`config.mk`:
```
export PLATFORM = ihp-sg13g2
export DESIGN_NAME = i2s_sample_fifo
export DESIGN_NICKNAME = d
export VERILOG_FILES = /design/src/rtl/i2s_sample_fifo.sv
export SDC_FILE = /design/constraint.sdc
export NUM_CORES = 1
export LEC_CHECK = 0
export ABC_AREA = 0
export BUFFER_PORTS_ARGS = -buffer_cell sg13g2_buf_4
export CORE_ASPECT_RATIO = 0.6
export CORE_UTILIZATION = 40
export DETAILED_ROUTE_END_ITERATION = 8
export PLACE_DENSITY_LB_ADDON = 0.25
export REMOVE_ABC_BUFFERS = 1
export SETUP_SLACK_MARGIN = 0.1
export SYNTH_ARGS = -nofsm -noshare
export SYNTH_HDL_FRONTEND = slang
export SYNTH_SLANG_ARGS = --single-unit
```
`constraint.sdc`:
```
create_clock -name clk -period 1.8 [get_ports clk]
set_clock_uncertainty 0.15 [all_clocks]
set_input_delay 0 -clock clk [delete_from_list [all_inputs] [get_ports clk]]
set_output_delay 0 -clock clk [all_outputs]
set_load 0.01 [all_outputs]
```
`src/rtl/i2s_sample_fifo.sv`:
```
// Stereo sample FIFO feeding the i2s serializer: valid/ready push side, one pair per
// frame request on the pop side, silence and a saturating count on underrun.
module i2s_sample_fifo #(
    parameter int DATA_W = 24,
    parameter int DEPTH  = 8,
    parameter int CNT_W  = 16
) (
    input  logic                     clk,
    input  logic                     rst_n,
    input  logic                     s_valid,
    output logic                     s_ready,
    input  logic [DATA_W-1:0]        s_left,
    input  logic [DATA_W-1:0]        s_right,
    input  logic                     flush,
    input  logic                     frame_req,
    output logic [DATA_W-1:0]        tx_left,
    output logic [DATA_W-1:0]        tx_right,
    output logic                     tx_valid,
    output logic                     underrun,
    output logic [CNT_W-1:0]         underrun_cnt,
    output logic [$clog2(DEPTH):0]   level
);

    localparam int AW = $clog2(DEPTH);
    localparam int LW = AW + 1;
    localparam logic [LW-1:0]    LVL_FULL = LW'(DEPTH);
    localparam logic [LW-1:0]    LVL_ONE  = LW'(1);
    localparam logic [AW-1:0]    PTR_ONE  = AW'(1);
    localparam logic [CNT_W-1:0] CNT_ONE  = CNT_W'(1);
    localparam logic [CNT_W-1:0] CNT_MAX  = {CNT_W{1'b1}};

    logic [2*DATA_W-1:0] mem_r [DEPTH];
    logic [AW-1:0]       wptr_r;
    logic [AW-1:0]       rptr_r;
    logic [LW-1:0]       level_r;
    logic [LW-1:0]       level_nxt_s;
    logic [DATA_W-1:0]   tx_left_r;
    logic [DATA_W-1:0]   tx_right_r;
    logic                tx_valid_r;
    logic                underrun_r;
    logic [CNT_W-1:0]    underrun_cnt_r;
    logic                empty_s;
    logic                ready_s;
    logic                push_s;
    logic                pop_s;
    logic                unr_s;

    // Readiness uses only the registered level, so a same-cycle pop never frees a full FIFO.
    assign empty_s = (level_r == {LW{1'b0}});
    assign ready_s = (level_r != LVL_FULL);
    assign push_s  = s_valid && ready_s && !flush;
    assign pop_s   = frame_req && !empty_s && !flush;
    assign unr_s   = frame_req && (empty_s || flush);

    assign s_ready      = ready_s;
    assign level        = level_r;
    assign tx_left      = tx_left_r;
    assign tx_right     = tx_right_r;
    assign tx_valid     = tx_valid_r;
    assign underrun     = underrun_r;
    assign underrun_cnt = underrun_cnt_r;

    // Next occupancy: push and pop in the same cycle cancel out.
    always_comb begin
        level_nxt_s = level_r;
        case ({push_s, pop_s})
            2'b10:   level_nxt_s = level_r + LVL_ONE;
            2'b01:   level_nxt_s = level_r - LVL_ONE;
            default: level_nxt_s = level_r;
        endcase
    end

    // Sample storage; contents are don't-care until written, so no reset.
    always_ff @(posedge clk) begin
        if (push_s) begin
            mem_r[wptr_r] <= {s_left, s_right};
        end
    end

    // Pointers and occupancy; flush overrides any push or pop.
    always_ff @(posedge clk or negedge rst_n) begin
        if (!rst_n) begin
            wptr_r  <= {AW{1'b0}};
            rptr_r  <= {AW{1'b0}};
            level_r <= {LW{1'b0}};
        end else if (flush) begin
            wptr_r  <= {AW{1'b0}};
            rptr_r  <= {AW{1'b0}};
            level_r <= {LW{1'b0}};
        end else begin
            if (push_s) begin
                wptr_r <= wptr_r + PTR_ONE;
            end
            if (pop_s) begin
                rptr_r <= rptr_r + PTR_ONE;
            end
            level_r <= level_nxt_s;
        end
    end

    // Serializer-facing registers: a served frame loads data or silence and pulses tx_valid.
    always_ff @(posedge clk or negedge rst_n) begin
        if (!rst_n) begin
            tx_left_r  <= {DATA_W{1'b0}};
            tx_right_r <= {DATA_W{1'b0}};
            tx_valid_r <= 1'b0;
            underrun_r <= 1'b0;
        end else if (unr_s) begin
            tx_left_r  <= {DATA_W{1'b0}};
            tx_right_r <= {DATA_W{1'b0}};
            tx_valid_r <= 1'b1;
            underrun_r <= 1'b1;
        end else if (pop_s) begin
            tx_left_r  <= mem_r[rptr_r][2*DATA_W-1:DATA_W];
            tx_right_r <= mem_r[rptr_r][DATA_W-1:0];
            tx_valid_r <= 1'b1;
            underrun_r <= 1'b0;
        end else begin
            tx_valid_r <= 1'b0;
            underrun_r <= 1'b0;
        end
    end

    // Underrun counter survives flush and sticks at its maximum.
    always_ff @(posedge clk or negedge rst_n) begin
        if (!rst_n) begin
            underrun_cnt_r <= {CNT_W{1'b0}};
        end else if (unr_s && (underrun_cnt_r != CNT_MAX)) begin
            underrun_cnt_r <= underrun_cnt_r + CNT_ONE;
        end else begin
            underrun_cnt_r <= underrun_cnt_r;
        end
    end

endmodule

```
==> After elaboration in Yosys (flattened, before gate mapping) <==
Memories as Yosys holds them, arrays and structs flattened.
Index checks and enable logic that the tools add are counted.
{ "word_totals": {"ff_bits": 76, "mem_bits_rw": 384, "inputBits": 53, "out_inout_bits": 71, "wordCells": 47, "n_memories": 1} }
{ "op_classes": {"n_addsub": 5, "n_eq_ne": 4, "muxes": 15, "n_reduce_logical": 14} }
{ "memory_table": {"columns": ["name", "depth", "word_bits", "read_ports", "rd_ports_with_merged_regs", "write_ports", "line_no", "rtl"], "rows": [
  ["mem_r", 8, 48, 1, 0, 1, "32", "logic [2*DATA_W-1:0] mem_r [DEPTH];"]
]} }
{ "ops": {"columns": ["op", "n"], "rows": [
  ["2-to-1 mux 24 bit", 4],
  ["adder 16 x 1 -> 16 bit, second input constant", 1],
  ["inequality test 16 bit, second input constant", 1],
  ["2-to-1 mux 3 bit", 4],
  ["case mux 4 bit (2 select lines)", 1],
  ["adder 3 x 1 -> 3 bit, second input constant", 2],
  ["logical AND 1 bit", 6],
  ["nonzero test 2 bit", 3],
  ["2-to-1 mux 1 bit", 5],
  ["adder 4 x 1 -> 4 bit, second input constant", 1],
  ["zero test 4 bit", 1],
  ["2-to-1 mux 4 bit", 1],
  ["inequality test 4 bit, second input constant", 1],
  ["subtractor 4 x 1 -> 4 bit, second input constant", 1],
  ["nonzero test 3 bit", 1],
  ["equality test 2 x 1 -> 1 bit, second input constant", 1],
  ["equality test 2 bit, second input constant", 1],
  ["zero test 1 bit", 2],
  ["logical OR 1 bit", 1]
]} }

==> Depth between registers and ports, before layout <==
Gate-level depths: netlist of run 1.
{ "logic_depth": {"depth_word": 7, "ltp_mapped": 11, "mapped_depth_nobuf": 5} }

==> Least setup slack after synthesis of run 1 <==
No wires, ideal clock.
{ "synth_path": {"path_type": "reg-to-reg", "startpoint": "register level_r[3] (netlist: level[3])", "endpoint": "memory mem_r[4][27] in the netlist's numbering", "setup_time_ns": 0.122, "t_arrival_ns": 1.283, "required_time_ns": 1.528, "path_slack_ns": 0.245, "stages_incl_launch_ff": 12, "n_path_buf": 6, "period_less_slack_ns": 1.555, "path_cell_list": "dfrbpq_1 -> buf_8 -> nor2b_2 -> buf_4 -> a21o_2 -> or2_1 -> buf_4 -> nor4_2 -> buf_8 -> buf_16 -> buf_16 -> mux2_1"} }
{ "synth_between": {"elab_chain_cells": 5} }
{ "synth_rtl": {"columns": ["item", "line_no", "rtl"], "rows": [
  ["start: declaration", "35", "logic [LW-1:0] level_r;"],
  ["start signal: assignment", "85", "level_r <= {LW{1'b0}};"],
  ["start signal: assignment", "89", "level_r <= {LW{1'b0}};"],
  ["start signal: assignment", "97", "level_r <= level_nxt_s;"],
  ["inequality test 4 bit", "50", "assign ready_s = (level_r != LVL_FULL);"],
  ["logical AND 1 bit (2 in a row)", "51", "assign push_s = s_valid && ready_s && !flush;"],
  ["2-to-1 mux 1 bit", "75", "if (push_s) begin"],
  ["2-to-1 mux 1 bit (implied by the code)", "76", "mem_r[wptr_r] <= {s_left, s_right};"],
  ["end: declaration", "32", null]
]} }
Every way passes these cells.

==> Worst setup path after layout of run 1 <==
{ "layout_path": {"startpoint": "register level_r[3] (netlist: level[3])", "endpoint": "memory mem_r[2][40] in the netlist's numbering"} }
The elaborated chain is that of the path after synthesis.

==> metrics.txt, run 1 <==
outcome finished with violations; failing checks fanout limit; Clock Tree Buf Depth 3; Metal3 Wirelength 34.8 mm; Layout Nets 2062; largest net degree at the start of global routing 17; ant diodes 0; top cells by area, synth dfrbpq_1 (59%), mux2_1 (21%), mux4_1 (9.6%); Core Util, Final 49.3%; area occupied by multi-input gates 13300 um2; Synth cell types 35; # rows 63; Fillers 5016; final wirelength 67.6 mm; Slew HR 85.0%; unrepaired setup endpoints after global routing true; post-synthesis sequential area ratio 58.9%; FMAX 630 MHz; min Tclk post-route 1.59 ns; H-tree levels 4; clock sink count 460; Avg Cell Area, Syn 27.9 um2; Post-Layout Cell Count 2014; max cap viols 0; vias 11700; CTS buffer count 75; CTS clk-pin slew, worst paths 0.02 ns; sequential cell area 22500 um2; Final Cell Area 46900 um2; HPWL after DPL 49.7 mm; DRC errors left 0; Core Area 95000 um2; Routed WL per cell 33.5 um; routed wl Metal4 144 um; Mapped Cells 1369; arrival time worst endpoint 1.64 ns; Cell Area, Placed 42200 um2; Worst-Skew Late Latency 0.32 ns; first-pass GRT wire length 102 mm; Pwr Density 620 nW/um2; WL Metal2 32.6 mm; top-area cell type share of the netlist area 58.9%; Setup CP Type flop to flop; Congestion Overflow GR 0; most numerous cell in the Yosys netlist dfrbpq_1; Hold WC Path Type input pin to flop; post-synthesis cell area 38300 um2; initial antenna violation count 0; Synth area leader dfrbpq_1; Peak supply drop 7.77 mV; Least-Margin Pin Slew 0.377 ns; Final Setup Violations 0; FF-to-FF setup slack 0.21 ns; vias per inst 5.79; CTS root buf buf_16; Post-DRT Antenna Nets 0; CP Max Fanout 7; Crit. End Element flop; final hold violation count 0; Placer Congestion 0.466; I/O pin count 124; Buffers on Ports 123; final slew viol count 0; Synth top cells by count dfrbpq_1 (460), mux2_1 (436), mux4_1 (96); Die W 434 um; Area Overhead vs Synth 22.5%; DIE AREA 119000 um2; Tap Cells 0; CP Cell Sequence nor2b_2 -> a21o_2 -> or2_2 -> nor3_2 -> buf_2 -> buf_2 -> mux2_1; Worst path max stage delay 0.20 ns; fraction of layout cells with a size suffix above 1 14.8%; slack of the critical path 0.213 ns; Power Total 29.1 mW; Tcrit/Tclk final 88.2%; Yosys reg bits 460; required time of the critical path 1.85 ns; Starting Density 40.3%; leakage 3380 nW; Tot GR Track Use 7.34%; Inst Count DP 1878; Yosys Warn Count 1; setup TNS 0 ns; Die Span Y 275 um; drt pass-1 iters 4; worst slack, placed 0.143 ns; DR iter-0 viols 314; vias in the first global route 13500; CP startpoint kind flop; CTS tree done; cell mode on critical path buf_2; Fin Hold WS 0.133 ns; CP max-delay cell or2_2; max-fanout violation count 1; Main synth FF type dfrbpq_1
==> path summary, 6_finish.rpt <==
kind	end	cells after the start	startpoint
setup / recovery	mem_r[2][40]	7	level[3]
hold / removal	mem_r[3][34]	3	s_left[10]
setup reg to reg	mem_r[2][40]	7	level[3]
hold reg to reg	underrun_cnt[2]	1	underrun_cnt[2]
max in group asynchronous	tx_right[14]	4	rst_n
min in group asynchronous	tx_right[1]	2	rst_n
==> placed cells by master (no fill, tap or decap), types with 2 or more instances in the layout <==
cell type / instances
a21o_1: 2
a21oi_1: 14
a22oi_1: 49
and2_1: 2
and3_1: 2
buf_1: 83
buf_16: 81
buf_2: 45
buf_4: 143
buf_8: 14
dfrbpq_1: 460
dlygate4sd3_1: 53
inv_1: 56
mux2_1: 436
mux4_1: 96
nand2_1: 18
nand2b_1: 3
nand3_1: 4
nand3b_1: 2
nand4_1: 5
nor2_1: 16
nor2_2: 2
nor2b_1: 3
nor2b_2: 2
nor3_1: 7
nor3_2: 3
nor4_2: 4
o21ai_1: 6
tiehi: 384
xnor2_1: 7
xor2_1: 5
==> kinds of logic (layout without fill, tap and decap cells) <==
family,after synthesis,after routing,share of synthesized area [%]
AOI/OAI and AO/OA,73,73,2.01
xor gates and xnor gates,12,12,0.455
buffers and inverters,215,477,6.45
DFF,460,460,58.9
muxes,532,532,30.2
other,1,384,0.0190
and+or+nand+nor,76,76,1.93
==> what timing repair did <==
action                     4_1_cts  5_1_grt
hold buffers                    53        0
cloned                           0        0
setup endpoints to repair       16      138
pin swaps                        0        3
gates resized for setup          1       15
setup buffers                    0        1
hold endpoints to repair       425        0
==> layout make-up <==
class                           count  share of cell area [%]
Sequential cell                   460                    48.1
Tie cell                          384                    5.95
Clock buffer                       81                    7.84
Multi-Input combinational cell    693                    28.3
Timing Repair Buffer              338                    9.14
Inverter                           57                   0.666
Clock inverter                      1                  0.0232
==> critical path, delay by kind of cell, from the launching register on <==
family / cells / cell delay (ns)
simple gates: 3 / 0.46
buf+inv: 2 / 0.34
mux: 1 / 0.19
flops: 1 / 0.17
compound gates: 1 / 0.15
==> power by group <==
part           total (mW)  switching (mW)  internal (mW)
combinational        2.95            1.14           1.81
sequential           16.4           0.552           15.8
clock                9.74            3.20           6.54
total                29.1            4.89           24.2
==> routing by layer <==
| layer | vias to the layer above | share of wire (%) | track usage [%] |
|---|---|---|---|
| Metal4 | 0 | 0.21 | 0 |
| Metal1 | 6282 | - | - |
| Metal3 | 30 | 52 | 14.0 |
| Metal5 | - | 0 | 0 |
| Metal2 | 5341 | 48 | 15.4 |
==> sequential cells by signal, summed over array words and instances, names as in the netlist <==
register      cells
tx_left          24
mem_r           384
underrun          1
tx_right         24
tx_valid          1
rptr_r            3
wptr_r            3
underrun_cnt     16
level             4
No activity file was read; power rests on OpenSTA's default activity.
==> run 2: changes to the inputs <==
ABC_AREA = 1   (was 0)
==> run 2 against run 1 <==
  * The run still ends with fanout limit unresolved
  * Register-to-register slack got worse by 0.12 ns
  * Non-clock buffer count grew 165
  * Die area is 1.3% higher
  * Flip-flop and latch count unchanged
  * Setup slack got worse by 0.12 ns
  * Critical path type unchanged
  * Critical endpoint is now underrun_cnt[13]
  * Highest routed layer unchanged
==> metrics.txt, run 2 <==
Final Cell Area 49800 um2; leakage 3220 nW; Tot GR Track Use 8.61%; DR iter-0 viols 716; commonest non-fill, non-tap cell in the layout dfrbpq_1; Worst-Skew Late Latency 0.32 ns; HPWL after DPL 60.8 mm; Layout Nets 3078; Compound-Gate Fraction of Synth Area 16.8%; DIE AREA 121000 um2; CP startpoint kind flop; vias per inst 5.53; CTS clk-pin slew, worst paths 0.02 ns; Yosys reg bits 460; Congestion Overflow GR 0; Power Total 34.4 mW; Tcrit/Tclk final 94.7%; area share of xor/xnor cells in the synthesized design 0.411%; Cell Area, Placed 44500 um2; CTS buffer count 75; ant diodes 0; CTS tree done; DRC errors left 0; Avg Cell Area, Syn 17.0 um2; clock sink count 460; max cap viols 0; Least-Margin Pin Slew 0.347 ns; Tap Cells 0; unrepaired setup endpoints after global routing true; first-pass GRT wire length 124 mm; max-fanout violation count 1; CP Max Fanout 6; post-synthesis sequential area ratio 58.1%; post-synthesis cell area 38800 um2; fraction of layout cells with a size suffix above 1 12.1%; vias 16800; Hold WC Path Type input pin to flop; most flop-heavy register mem_r; Routed WL per cell 26.6 um; Crit. End Element flop; Peak supply drop 13.5 mV; Die W 437 um; top cells by area, synth dfrbpq_1 (58%), o21ai_1 (10%), mux2_1 (6.9%); Main synth FF type dfrbpq_1; vias in the first global route 17800; mux cell area share after synthesis 6.92%; Die Span Y 276 um; drt pass-1 iters 5; final wirelength 80.6 mm; largest net degree at the start of global routing 17; final slew viol count 0; CTS root buf buf_16; worst slack, placed -0.0260 ns; Slew HR 86.2%; Starting Density 40.6%; Synth cell types 26; most frequent cells in the layout dfrbpq_1 (455), o21ai_1 (435), tiehi (384); largest family of logic cells by synthesized area compound AO/OA/AOI/OAI gates; arrival time worst endpoint 1.75 ns; min Tclk post-route 1.70 ns; Synth area leader dfrbpq_1; Mapped Cells 2278; most numerous cell in the Yosys netlist dfrbpq_1; Core Area 95700 um2; simple-gate share of the synthesized area 9.70%; Clock Tree Buf Depth 3; Final Setup Violations 0; max reg flops 384; required time of the critical path 1.85 ns; # rows 63; Synth top cells by count dfrbpq_1 (460), o21ai_1 (435), nand2_1 (361); Placer Congestion 0.457; outcome finished with violations; Post-DRT Antenna Nets 0; Pwr Density 692 nW/um2; Core Util, Final 52.0%; top-area cell type share of the netlist area 58.1%; FMAX 587 MHz; initial antenna violation count 0; final hold violation count 0; failing checks fanout limit; I/O pin count 124; Buffers on Ports 123; Yosys Warn Count 1; slack of the critical path 0.0952 ns; H-tree levels 4; Area Overhead vs Synth 28.2%; Setup CP Type flop to flop
## run 2: changes by cell type in the layout (fill, tap and decap cells not counted), moves of 96 or more
cell and delta:
buf_1 +121, mux2_1 -288, nand2_1 +340, o21ai_1 +429, inv_1 +209, mux4_1 -96, a21oi_1 +194
## run 2: area by class of cell
type | count | area [um2]
Clock buffer | 81 | 3670
Tie cell | 384 | 2790
Sequential cell | 460 | 22500
Inverter | 269 | 1480
Multi-Input combinational cell | 1332 | 13200
Fill cell | 5260 | 45900
Clock inverter | 1 | 10.9
Timing Repair Buffer | 503 | 6070
## run 2: report_power, final
part	internal, mW	switching, mW
clock network	6.54	3.21
logic	2.79	3.81
registers	17.4	0.722
## run 2: cells by family (layout without fill, tap and decap cells)
family,count (synthesis),after routing
AOI/OAI and AO/OA,690,690
buffers and inverters,485,854
and+or+nand+nor,483,483
DFF,460,460
muxes,148,148
xor gates and xnor gates,11,11
other,1,384
## run 2: worst paths after layout
check	start	end	slack [ns]	cells after the start
worst max-delay path	underrun_cnt[0]	underrun_cnt[13]	0.1	12
worst min-delay path	s_left[15]	mem_r[6][39]	0.11	4
worst max register to register	underrun_cnt[0]	underrun_cnt[13]	0.1	12
worst min register to register	tx_right[17]	tx_right[17]	0.14	2
max in group asynchronous	rst_n	tx_left[18]	0.85	4
min in group asynchronous	rst_n	tx_right[17]	0.12	2
## run 2: layer usage
layer | global-route usage (%) | up-vias | wire length, um
Metal1 | - | 8991 | -
Metal2 | 20.0 | 7539 | 41900
Metal3 | 14.9 | 237 | 37400
Metal4 | 0.0207 | 0 | 1280
Metal5 | 0 | - | 0
## run 2: stage by stage
step / hold WS [ns] / setup TNS, ns / std cells
3_3_place_gp: 0.0513 / 0 / 2869
4_1_cts: 0.0496 / 0 / 3006
2_1_floorplan: -0.118 / -1045.43 / 2445
3_5_place_dp: 0.0568 / -0.175 / 2869
6_report: 0.115 / 0 / 3030
5_1_grt: 0.0791 / 0 / 3030
## run 2: what timing repair did
action                                  CTS  global route
pin swaps                                 2            24
endpoints found under the setup margin  264           353
hold buffers                             52             0
endpoints found under the hold margin   431             0
setup buffers                             3            24
resized for setup                        20            75
## run 2: worst max-delay path, cell delays in order, from the launching register on
cell	delay [ns]
dfrbpq_2	0.18
nand2_2	0.07
nor3_2	0.10
nand4_1	0.17
nor3_2	0.13
nand3_1	0.13
nor3_2	0.14
nand3_1	0.14
buf_2	0.14
buf_4	0.10
nand2_1	0.04
nand2_1	0.05
nand2_1	0.04
